## config.mk

```make
export PLATFORM = ihp-sg13g2
export DESIGN_NAME = keypad_operand_loader
export DESIGN_NICKNAME = d
export VERILOG_FILES = /design/src/rtl/keypad_pkg.sv /design/src/rtl/keypad_debounce.sv /design/src/rtl/keypad_operand_loader.sv
export SDC_FILE = /design/constraint.sdc
export NUM_CORES = 1
export LEC_CHECK = 0
export ABC_AREA = 1
export BUFFER_PORTS_ARGS = -buffer_cell sg13g2_buf_1
export CAP_MARGIN = 20
export CORE_MARGIN = 20
export CORE_UTILIZATION = 50
export DETAILED_ROUTE_END_ITERATION = 8
export PLACE_DENSITY = 0.71
export SLEW_MARGIN = 25
export SYNTH_ARGS = -nofsm -noshare
export SYNTH_HDL_FRONTEND = slang
export SYNTH_SLANG_ARGS = --single-unit
```

## constraint.sdc

```tcl
create_clock -name MainClock -period 2.17 [get_ports MainClock]
set_input_delay 0.217 -clock MainClock [delete_from_list [all_inputs] [get_ports MainClock]]
set_output_delay 0.217 -clock MainClock [all_outputs]
set_load 0.05 [all_outputs]
```

## src/rtl/keypad_pkg.sv

```systemverilog
// keypad_pkg
//   Types and constants shared by the keypad operand loader.
//   - scan_state_t : scanner/debounce FSM states
//   - seq_state_t  : operand entry sequencer states
//   - NUM_ROWS / NUM_COLS : keypad matrix geometry
//   - CLEAR_KEY_CODE : code used as the clear key when KEYPAD_CLEAR_KEY_EN is defined
//   - low_idx() : index of the lowest-numbered low bit of an active-low vector
package keypad_pkg;

  localparam int NUM_ROWS = 4;
  localparam int NUM_COLS = 4;

  localparam logic [3:0] CLEAR_KEY_CODE = 4'hF;

  typedef enum logic [1:0] {
    SCAN       = 2'd0,
    PRESS_DB   = 2'd1,
    HELD       = 2'd2,
    RELEASE_DB = 2'd3
  } scan_state_t;

  typedef enum logic [1:0] {
    WAIT_A = 2'd0,
    WAIT_B = 2'd1,
    DONE   = 2'd2
  } seq_state_t;

  // Lowest index wins when several lines are low at once.
  function automatic logic [1:0] low_idx(input logic [3:0] v);
    logic [1:0] idx;
    idx = 2'd0;
    for (int i = NUM_ROWS - 1; i >= 0; i--) begin
      if (!v[i]) idx = 2'(i);
    end
    return idx;
  endfunction

endpackage

```

## src/rtl/keypad_debounce.sv

```systemverilog
// keypad_debounce
//   Press/release debouncer for the scanned keypad. Tracks the captured row
//   pattern and a stability counter, and flags when a press is accepted or a
//   release has settled.
//   Ports:
//     clk_sys       in   clock, rising edge
//     rst_b         in   synchronous active-low reset
//     row[3:0]      in   keypad rows, active-low
//     state         out  current scanner state (column scan freezes outside SCAN)
//     press_accept  out  combinational strobe, true on the edge a press is accepted
//     release_done  out  combinational strobe, true on the edge a release settles
//
//   state      | meaning
//   -----------+-----------------------------------------------------------
//   SCAN       | no key seen, columns rotating
//   PRESS_DB   | a row is low, counting identical samples of the pattern
//   HELD       | key accepted, waiting for all rows high
//   RELEASE_DB | rows high, counting all-high samples before rescanning
module keypad_debounce
  import keypad_pkg::*;
#(
  parameter int DEBOUNCE_CYCLES = 4
) (
  input  logic        clk_sys,
  input  logic        rst_b,
  input  logic [3:0]  row,
  output scan_state_t state,
  output logic        press_accept,
  output logic        release_done
);

  localparam logic [3:0] DB_W = 4'(DEBOUNCE_CYCLES);

  scan_state_t state_nx;
  logic [3:0]  pattern, pattern_nx;
  logic [3:0]  cnt, cnt_nx;
  logic        row_idle;

  assign row_idle = &row;

  // The count includes the current sample, so a press is accepted on the
  // edge that sees the DEBOUNCE_CYCLES-th identical low pattern.
  always_comb begin
    state_nx     = state;
    pattern_nx   = pattern;
    cnt_nx       = cnt;
    press_accept = 1'b0;
    release_done = 1'b0;
    case (state)
      SCAN: begin
        if (!row_idle) begin
          pattern_nx = row;
          cnt_nx     = 4'd1;
          state_nx   = PRESS_DB;
          if (cnt_nx == DB_W) begin
            press_accept = 1'b1;
            state_nx     = HELD;
            cnt_nx       = 4'd0;
          end
        end
      end
      PRESS_DB: begin
        if (row_idle) begin
          state_nx = SCAN;
          cnt_nx   = 4'd0;
        end else begin
          if (row != pattern) begin
            pattern_nx = row;
            cnt_nx     = 4'd1;
          end else begin
            cnt_nx = cnt + 4'd1;
          end
          if (cnt_nx == DB_W) begin
            press_accept = 1'b1;
            state_nx     = HELD;
            cnt_nx       = 4'd0;
          end
        end
      end
      HELD: begin
        if (row_idle) begin
          cnt_nx   = 4'd1;
          state_nx = RELEASE_DB;
          if (cnt_nx == DB_W) begin
            release_done = 1'b1;
            state_nx     = SCAN;
            cnt_nx       = 4'd0;
          end
        end
      end
      RELEASE_DB: begin
        if (!row_idle) begin
          state_nx = HELD;
          cnt_nx   = 4'd0;
        end else begin
          cnt_nx = cnt + 4'd1;
          if (cnt_nx == DB_W) begin
            release_done = 1'b1;
            state_nx     = SCAN;
            cnt_nx       = 4'd0;
          end
        end
      end
      default: begin
        state_nx = SCAN;
        cnt_nx   = 4'd0;
      end
    endcase
  end

  always_ff @(posedge clk_sys) begin
    if (!rst_b) begin
      state   <= SCAN;
      pattern <= 4'hF;
      cnt     <= 4'd0;
    end else begin
      state   <= state_nx;
      pattern <= pattern_nx;
      cnt     <= cnt_nx;
    end
  end

endmodule

```

## src/rtl/keypad_operand_loader.sv

```systemverilog
// keypad_operand_loader
//   Scans a 4x4 hex keypad, debounces it, encodes the accepted key and
//   sequences operand entry: first key loads accumulator A, second loads B,
//   then OperandsValid is raised until Restart.
//   Parameters: DEBOUNCE_CYCLES (1..15), SCAN_DIV (1..15).
//   Optional build macro: KEYPAD_CLEAR_KEY_EN -- key 4'hF becomes a clear key
//   that returns to WAIT_A and pulses the extra active-low ClearOut output.
//   Ports:
//     MainClock      in   clock, rising edge
//     ClearN         in   synchronous active-low reset
//     Row[3:0]       in   keypad rows, active-low
//     Restart        in   one-cycle request to restart operand entry
//     Col[3:0]       out  column drive, active-low one-hot
//     kbd[3:0]       out  encoded key value, held until the next loaded key
//     LatchA         out  one-cycle load pulse for accumulator A
//     LatchB         out  one-cycle load pulse for accumulator B
//     OperandsValid  out  both operands loaded
//     ClearOut       out  one-cycle active-low clear pulse (KEYPAD_CLEAR_KEY_EN only)
//
//   state  | meaning
//   -------+--------------------------------------------
//   WAIT_A | next accepted key loads accumulator A
//   WAIT_B | next accepted key loads accumulator B
//   DONE   | both loaded, keys ignored until Restart
module keypad_operand_loader
  import keypad_pkg::*;
#(
  parameter int DEBOUNCE_CYCLES = 4,
  parameter int SCAN_DIV        = 1
) (
  input  logic                MainClock,
  input  logic                ClearN,
  input  logic [NUM_ROWS-1:0] Row,
  input  logic                Restart,
  output logic [NUM_COLS-1:0] Col,
  output logic [3:0]          kbd,
  output logic                LatchA,
  output logic                LatchB,
  output logic                OperandsValid
`ifdef KEYPAD_CLEAR_KEY_EN
  ,
  output logic                ClearOut
`endif
);

  localparam logic [3:0] DIV_LAST = 4'(SCAN_DIV - 1);

  scan_state_t scan_state;
  seq_state_t  seq;
  logic        press_accept;
  logic        release_done;
  logic [3:0]  div_cnt;
  logic        scan_step;
  logic [3:0]  code;
  logic        is_clear;
  logic        pend_a, pend_b;
`ifdef KEYPAD_CLEAR_KEY_EN
  logic        pend_clr;
`endif

  keypad_debounce #(
    .DEBOUNCE_CYCLES(DEBOUNCE_CYCLES)
  ) u_debounce (
    .clk_sys      (MainClock),
    .rst_b        (ClearN),
    .row          (Row),
    .state        (scan_state),
    .press_accept (press_accept),
    .release_done (release_done)
  );

  // Column only moves while idle in SCAN; any low row freezes it so the
  // pressed key stays visible through debounce.
  assign scan_step = (scan_state == SCAN) && (&Row);

  always_ff @(posedge MainClock) begin
    if (!ClearN) begin
      Col     <= 4'b1110;
      div_cnt <= 4'd0;
    end else if (release_done) begin
      Col     <= {Col[2:0], Col[3]};
      div_cnt <= 4'd0;
    end else if (scan_step) begin
      if (div_cnt == DIV_LAST) begin
        Col     <= {Col[2:0], Col[3]};
        div_cnt <= 4'd0;
      end else begin
        div_cnt <= div_cnt + 4'd1;
      end
    end
  end

  assign code = {low_idx(Row), low_idx(Col)};

`ifdef KEYPAD_CLEAR_KEY_EN
  assign is_clear = (code == CLEAR_KEY_CODE);
`else
  assign is_clear = 1'b0;
`endif

  // kbd loads on the accept edge; the matching pulse leaves one edge later
  // through pend_*, so kbd is settled a full cycle before the pulse.
  always_ff @(posedge MainClock) begin
    if (!ClearN) begin
      seq           <= WAIT_A;
      kbd           <= 4'd0;
      pend_a        <= 1'b0;
      pend_b        <= 1'b0;
      LatchA        <= 1'b0;
      LatchB        <= 1'b0;
      OperandsValid <= 1'b0;
`ifdef KEYPAD_CLEAR_KEY_EN
      pend_clr      <= 1'b0;
      ClearOut      <= 1'b1;
`endif
    end else begin
      LatchA <= pend_a;
      LatchB <= pend_b;
      pend_a <= 1'b0;
      pend_b <= 1'b0;
`ifdef KEYPAD_CLEAR_KEY_EN
      ClearOut <= ~pend_clr;
      pend_clr <= 1'b0;
`endif
      if (pend_b) OperandsValid <= 1'b1;
      // Restart outranks an accept on the same edge.
      if (Restart) begin
        seq           <= WAIT_A;
        OperandsValid <= 1'b0;
      end else if (press_accept) begin
        if (is_clear) begin
          seq           <= WAIT_A;
          OperandsValid <= 1'b0;
`ifdef KEYPAD_CLEAR_KEY_EN
          pend_clr      <= 1'b1;
`endif
        end else begin
          case (seq)
            WAIT_A: begin
              kbd    <= code;
              pend_a <= 1'b1;
              seq    <= WAIT_B;
            end
            WAIT_B: begin
              kbd    <= code;
              pend_b <= 1'b1;
              seq    <= DONE;
            end
            DONE: ;
            default: seq <= WAIT_A;
          endcase
        end
      end
    end
  end

endmodule

```

* Yosys cells after proc, flatten, opt, wreduce, memory -nomap -nowiden *
Cells that the tools add are included.

operators by class
  $add $sub $neg = 2
  equal/unequal tests = 14
  muxes and demuxes = 42
  bitwise logic cells = 4
  reduce and logical (&&, ||, !) cells = 18

operators with widths
  operator                                                                  number
  4-bit 2-to-1 mux                                                          16
  2-bit 2-to-1 mux                                                          14
  4-bit one-hot mux with 4 select lines                                     1
  4-bit AND reduction                                                       3
  4-bit by 1-bit adder with 4-bit output (second input constant)            2
  4-bit by 3-bit equality test with 1-bit output (second input constant)    2
  1-bit 2-to-1 mux                                                          8
  2-bit one-hot mux with 4 select lines                                     1
  4-bit one-hot mux with 2 select lines                                     1
  2-bit equality test (second input constant)                               3
  2-bit one-hot mux with 3 select lines                                     1
  2-bit AND reduction                                                       3
  2-bit nonzero test                                                        3
  2-bit OR reduction                                                        3
  2-bit by 1-bit equality test with 1-bit output (second input constant)    2
  2-bit zero test                                                           2
  4-bit zero test                                                           1
  2-bit by 1-bit inequality test with 1-bit output (second input constant)  2
  2-bit inequality test (second input constant)                             2
  4-bit inequality test                                                     1
  1-bit inverter                                                            4
  3-bit by 1-bit inequality test with 1-bit output (second input constant)  1
  3-bit inequality test (second input constant)                             1
  3-bit AND reduction                                                       1
  2 further kinds                                                           2

word-level totals
  bits in registers = 29
  bits of input ports = 7

* Logic depth before layout (Yosys ltp) *
  depth in word-level cells = 10
  gate-level depth with buffers = 9
  gate-level depth less buffers = 9

* By module *
From an unflattened synthesis, not the netlist that was laid out.

unflattened totals
  cell total of the unflattened synthesis = 188
  area total of the unflattened synthesis = 2785.1 µm²

modules (own cells, without submodules)
  module                 times used  cells an instance  area an instance (µm²)  seq. area each (µm²)
  keypad_operand_loader  1           105                1649.3                  930.8
  keypad_debounce        1           83                 1135.8                  489.9

* Worst setup path before layout *
OpenSTA, ideal clock, no wires.

  path kind = input-to-reg
  start = input port Row[1]
  end = register kbd[0]
  setup time = 0.119 ns
  arrival time = 0.874 ns
  data required time = 2.051 ns
  setup slack = 1.177 ns
  stages = 8
  cells stage by stage = xor2_1 > nor2_1 > nand2_2 > nor2_2 > nand3_1 > inv_2 > nor2_1 > nor2_2

on the way
  word-level cells in the longest chain between the ends = 9
  elaborated cells between the ends (all ways) = 10

RTL lines
  what                                            RTL line                      source
  from (decl)                                     keypad_operand_loader.sv:33   input logic [NUM_ROWS-1:0] Row,
  4-bit inequality test                           keypad_debounce.sv:67         if (row != pattern) begin
  4-bit 2-to-1 mux                                keypad_debounce.sv:67
  4-bit 2-to-1 mux                                keypad_debounce.sv:63         if (row_idle) begin
  4-bit 2-to-1 mux                                keypad_debounce.sv:49         case (state)
  4-bit by 3-bit equality test with 1-bit output  keypad_debounce.sv:73         if (cnt_nx == DB_W) begin
  1-bit 2-to-1 mux                                keypad_debounce.sv:73
  1-bit 2-to-1 mux (*)                            keypad_debounce.sv:63
  1-bit 2-to-1 mux (*)                            keypad_debounce.sv:49
  3-bit AND reduction (no source line) (*)        n/a
  to (signal assigned)                            keypad_operand_loader.sv:140  kbd <= code;
  to (signal assigned)                            keypad_operand_loader.sv:145  kbd <= code;
  to (decl)                                       keypad_operand_loader.sv:36   output logic [3:0] kbd,

Every way passes the cells marked *; elsewhere a longest branch is shown, timed or not. The select of a mux whose other input is x is not followed.
A chain may end at the register's enable or synchronous reset.

* Worst setup path after layout *
  start = register u_debounce.pattern[3]
  end = register kbd[3]

on the way
  word-level cells in the longest chain between the ends = 9

RTL lines
  what                                            RTL line                source
  from (decl)                                     keypad_debounce.sv:35   logic [3:0] pattern, pattern_nx;
  from (signal assigned)                          keypad_debounce.sv:118  pattern <= pattern_nx;
  4-bit inequality test                           keypad_debounce.sv:67
  4-bit 2-to-1 mux                                keypad_debounce.sv:67
  4-bit 2-to-1 mux                                keypad_debounce.sv:63
  4-bit 2-to-1 mux                                keypad_debounce.sv:49
  4-bit by 3-bit equality test with 1-bit output  keypad_debounce.sv:73
  1-bit 2-to-1 mux                                keypad_debounce.sv:73
  1-bit 2-to-1 mux                                keypad_debounce.sv:63
  1-bit 2-to-1 mux                                keypad_debounce.sv:49
  3-bit AND reduction (no source line)            n/a

No other way between the ends. The select of a mux whose other input is x is not followed.

==> impl_summary.log <==
[metrics] largest area contributor in the netlist: sg13g2_dfrbpq_1
[metrics] Lkg Pwr: 144 nW
[metrics] cell repeated most along the worst path: sg13g2_nor2_2
[metrics] Final Wtd Congestion: 0.456
[metrics] worst stage delay on the critical path: 0.19 ns
[metrics] number of optimization iterations in the first detailed-route pass: 4
[metrics] final hold vios: 0
[metrics] total routing resource utilization after global routing: 4.83%
[metrics] Resized cells post-CTS: 0
[metrics] area growth from synthesis to layout: 17.2%
[metrics] Inserted Diodes: 0
[metrics] slack of the worst reg-to-reg path: 1.05 ns
[metrics] fraction of power consumed by combinational cells: 8.8%
[metrics] terminus of the critical flop-to-flop path: kbd[3]
[metrics] root buffer cell: sg13g2_buf_4
[metrics] final period utilization: 51.7%
[metrics] post-DR wirelength/cell: 16.1 microns
[metrics] mean instance size in the synthesized netlist: 15.0 sq um
[metrics] final std cell area, no fill: 3260 sq um
[metrics] portion of total power attributed to sequential cells: 66.4%
[metrics] setup slack after placement: 0.889 ns
[metrics] largest cells by area after synthesis: sg13g2_dfrbpq_1, sg13g2_nand2_1, sg13g2_nor2_1
[metrics] mapped cell area: 2780 sq um
[metrics] xor/xnor cell area share of the yosys netlist: 4.17%
[metrics] kind of critical path: reg -> reg
[metrics] Max Cap Violations: 0
[metrics] number of storage elements in the synthesis netlist: 29
[metrics] CP Data Required Time: 2.27 ns
[metrics] combinational family with the most area after synthesis: simple AND/OR/NAND/NOR gates
[metrics] FMAX: 892 MHz
[metrics] Sum Neg Setup Slack: 0 ns
[metrics] VDD IR max: 0.00219 V
[metrics] Clk Latency, worst-skew pair: 0.22 ns
[metrics] Core Footprint: 5340 sq um
[metrics] count of yosys warnings during synthesis: 1
[metrics] origin of the critical flop-to-flop path: u_debounce.pattern[3]
[metrics] clock slew seen by the registers of the worst setup and hold paths: 0.04 ns
[metrics] post-detailed-route count of antenna-violating nets: 0
[metrics] path class of the lowest-slack min-delay path: in -> reg
[metrics] routed wire length on Metal4: 65 microns
[metrics] slowest stage cell on the critical path: sg13g2_dfrbpq_1
[metrics] placed instance area: 3110 sq um
[metrics] number of buffers between clock root and the deepest sink: 2
[metrics] via count of the first global-routing pass: 1247
[metrics] worst setup path startpoint: u_debounce.pattern[3]
[metrics] Detailed Route Iter0 Violations: 65
[metrics] horizontal die dimension: 115 microns
[metrics] simple-gate portion of the synthesized area: 28.2%
[metrics] cell depth of the worst setup path: 9
[metrics] sum of routed wire segments on Metal2: 2180 microns
[metrics] endpoint type of the worst setup path: flip-flop
[metrics] worst slew pin tran: 0.219 ns
[metrics] pins over their fanout limit: 0
[metrics] PD cells: 345 nW/um^2
[metrics] count of placed standard cells in the final layout, fillers left out: 243
[metrics] Setup crit end: kbd[3]
[metrics] Psw: 0.000200 W
[metrics] share of layout cells above drive strength 1: 12.8%
[metrics] worst path bufs/invs: 2
[metrics] total clock buffers created by CTS: 9
[metrics] num rows: 19
[metrics] floorplan die area: 13100 sq um
[metrics] post-synth top area share: 51.1%
[metrics] Startpoint Class: flip-flop
[metrics] sink count of the clock tree: 29
[metrics] antenna violations before repair: 0
[metrics] Slew HR: 91.3%
[metrics] crit path setup slack, layout: 1.05 ns
[metrics] hold buffer count at cts: 0
[metrics] net switching fraction of the power: 17.8%
[metrics] routed wire length: 3920 microns
[metrics] result of the run: completed
[metrics] count of mapped cells out of synthesis: 185
[metrics] part of the power in the clock network: 24.8%
[metrics] distinct cell type count after synthesis: 24
[metrics] crit-path leading delay family: simple AND/OR/NAND/NOR gates
[metrics] multiplexer share of the synthesized area: 0%
[metrics] post-CTS setup buffer count: 0
[metrics] vertical extent of the die: 115 microns
[metrics] DRC violations left: 0
[metrics] initial standard-cell utilization of the core: 52.1%
[metrics] via count normalized by instance count: 5.01
[metrics] maximum number of pins on one net before global-route repair: 9
[metrics] final net count: 249
[metrics] grt total ovfl: 0
[metrics] DP Cell Count: 231
[metrics] number of max-slew violations in the final report: 0
[metrics] RSZ-0062 raised after global routing: no
[metrics] count of final setup violators: 0
[metrics] Cell Chain, Critical Path: xnor2_1 -> nand2_1 -> inv_1 -> nand2_2 -> nor2_2 -> nand3_1 -> inv_2 -> nor2_1 -> nor2_2
[metrics] clock skew: 0.00248 ns
[metrics] number of input and output port buffers inserted: 17
[metrics] TritonCTS clock tree: built
[metrics] commonest cells after routing, fill and taps aside: sg13g2_dfrbpq_1, sg13g2_tiehi, sg13g2_inv_1
[metrics] Compound-Gate Fraction of Synth Area: 9.98%
[metrics] first-pass GRT wire length: 6750 microns
[metrics] detailed-routed wire length on Metal3: 1670 microns
[metrics] overall via count from detail_route: 1217
[metrics] Critical Path AT: 1.22 ns
[metrics] portion of the post-synthesis area used by sequential elements: 51.1%
[metrics] Final min period: 1.12 ns
[metrics] cell-internal power: 0.000924 W
[metrics] placed wire-length estimate: 3060 microns
[metrics] critical path fanouts, max: 6
[metrics] number of levels the H-tree was split into: 3
[metrics] Post-Route Hold Slack: 0.237 ns
[metrics] number of well taps: 0
[metrics] ports placed on the boundary: 18
[metrics] worst-case reg-to-reg path depth: 9
-- registers in the layout, indices dropped and copies added (netlist names), 2 cells and up --
register,count
u_debounce.state,2
kbd,4
u_debounce.pattern,4
div_cnt,4
seq,2
u_debounce.cnt,4
Col,4
-- cell type report --
type / count / area, sq um
timing repair buffer: 20 / 145
clock inverter: 3 / 16.3
clock buffer: 9 / 131
tie: 29 / 210
sequential: 29 / 1420
fill: 282 / 2080
multi-input combinational: 125 / 1180
inverter: 28 / 158
-- cells by family (layout without fill, tap and decap cells) --
| group | count (synthesis) | count (layout) |
|---|---|---|
| AOI/OAI and AO/OA | 30 | 30 |
| and+or+nand+nor | 87 | 87 |
| xor gates and xnor gates | 8 | 8 |
| other | 1 | 29 |
| buffers and inverters | 30 | 60 |
| DFF | 29 | 29 |
-- synthesized netlist by cell type (all sizes together) --
| master | instances |
|---|---|
| dfrbpq | 29 |
| nand4 | 4 |
| buf | 2 |
| nor2 | 26 |
| nand2b | 6 |
| tiehi | 1 |
| o21ai | 14 |
| a21oi | 16 |
| inv | 28 |
| nand3 | 6 |
| xor2 | 3 |
| xnor2 | 5 |
| nor3 | 9 |
| nor2b | 3 |
| nand2 | 30 |
| and3 | 1 |
| nor4 | 2 |
-- per-stage QoR --
stage	utilization, %	total power, W
3_5_place_dp	58.2	0.000853
2_1_floorplan	-	0.000830
5_1_grt	61.0	0.00118
6_report	61.0	0.00112
4_1_cts	61.0	0.00113
3_3_place_gp	58.2	0.000851
-- per-layer routing --
metal | vias to the layer above | track usage (%) | share of wire (%)
Metal5 | - | 0 | 0
Metal4 | 0 | 0 | 1.7
Metal3 | 12 | 7.41 | 43
Metal2 | 505 | 12.5 | 56
Metal1 | 700 | - | -
-- worst min-delay path by stage --
stage | from | endpoint | slack, ns | cells past startpoint
after floorplan | pend_a | LatchA | 0.24 | 2
after global placement | pend_b | LatchB | 0.26 | 2
after detailed placement | pend_b | LatchB | 0.26 | 2
after CTS | Restart | seq[1] | 0.23 | 4
after global routing | Restart | seq[1] | 0.23 | 4
final | Restart | seq[1] | 0.24 | 4
-- power by group through the flow --
stage | clock (W) | sequential, W | combinational, W
2_1_floorplan | 0 | 0.000754 | 0.0000760
3_3_place_gp | 0 | 0.000754 | 0.0000978
3_5_place_dp | 0 | 0.000754 | 0.0000990
4_1_cts | 0.000288 | 0.000746 | 0.0000996
5_1_grt | 0.000313 | 0.000747 | 0.000115
6_report | 0.000279 | 0.000746 | 0.0000995
-- worst min-delay path, delay by kind of cell --
| kind | cells | cell delay, ns |
|---|---|---|
| buffers and inverters | 1 | 0.07 |
| and+or+nand+nor | 3 | 0.13 |
No activity file was read; power rests on OpenSTA's default activity.
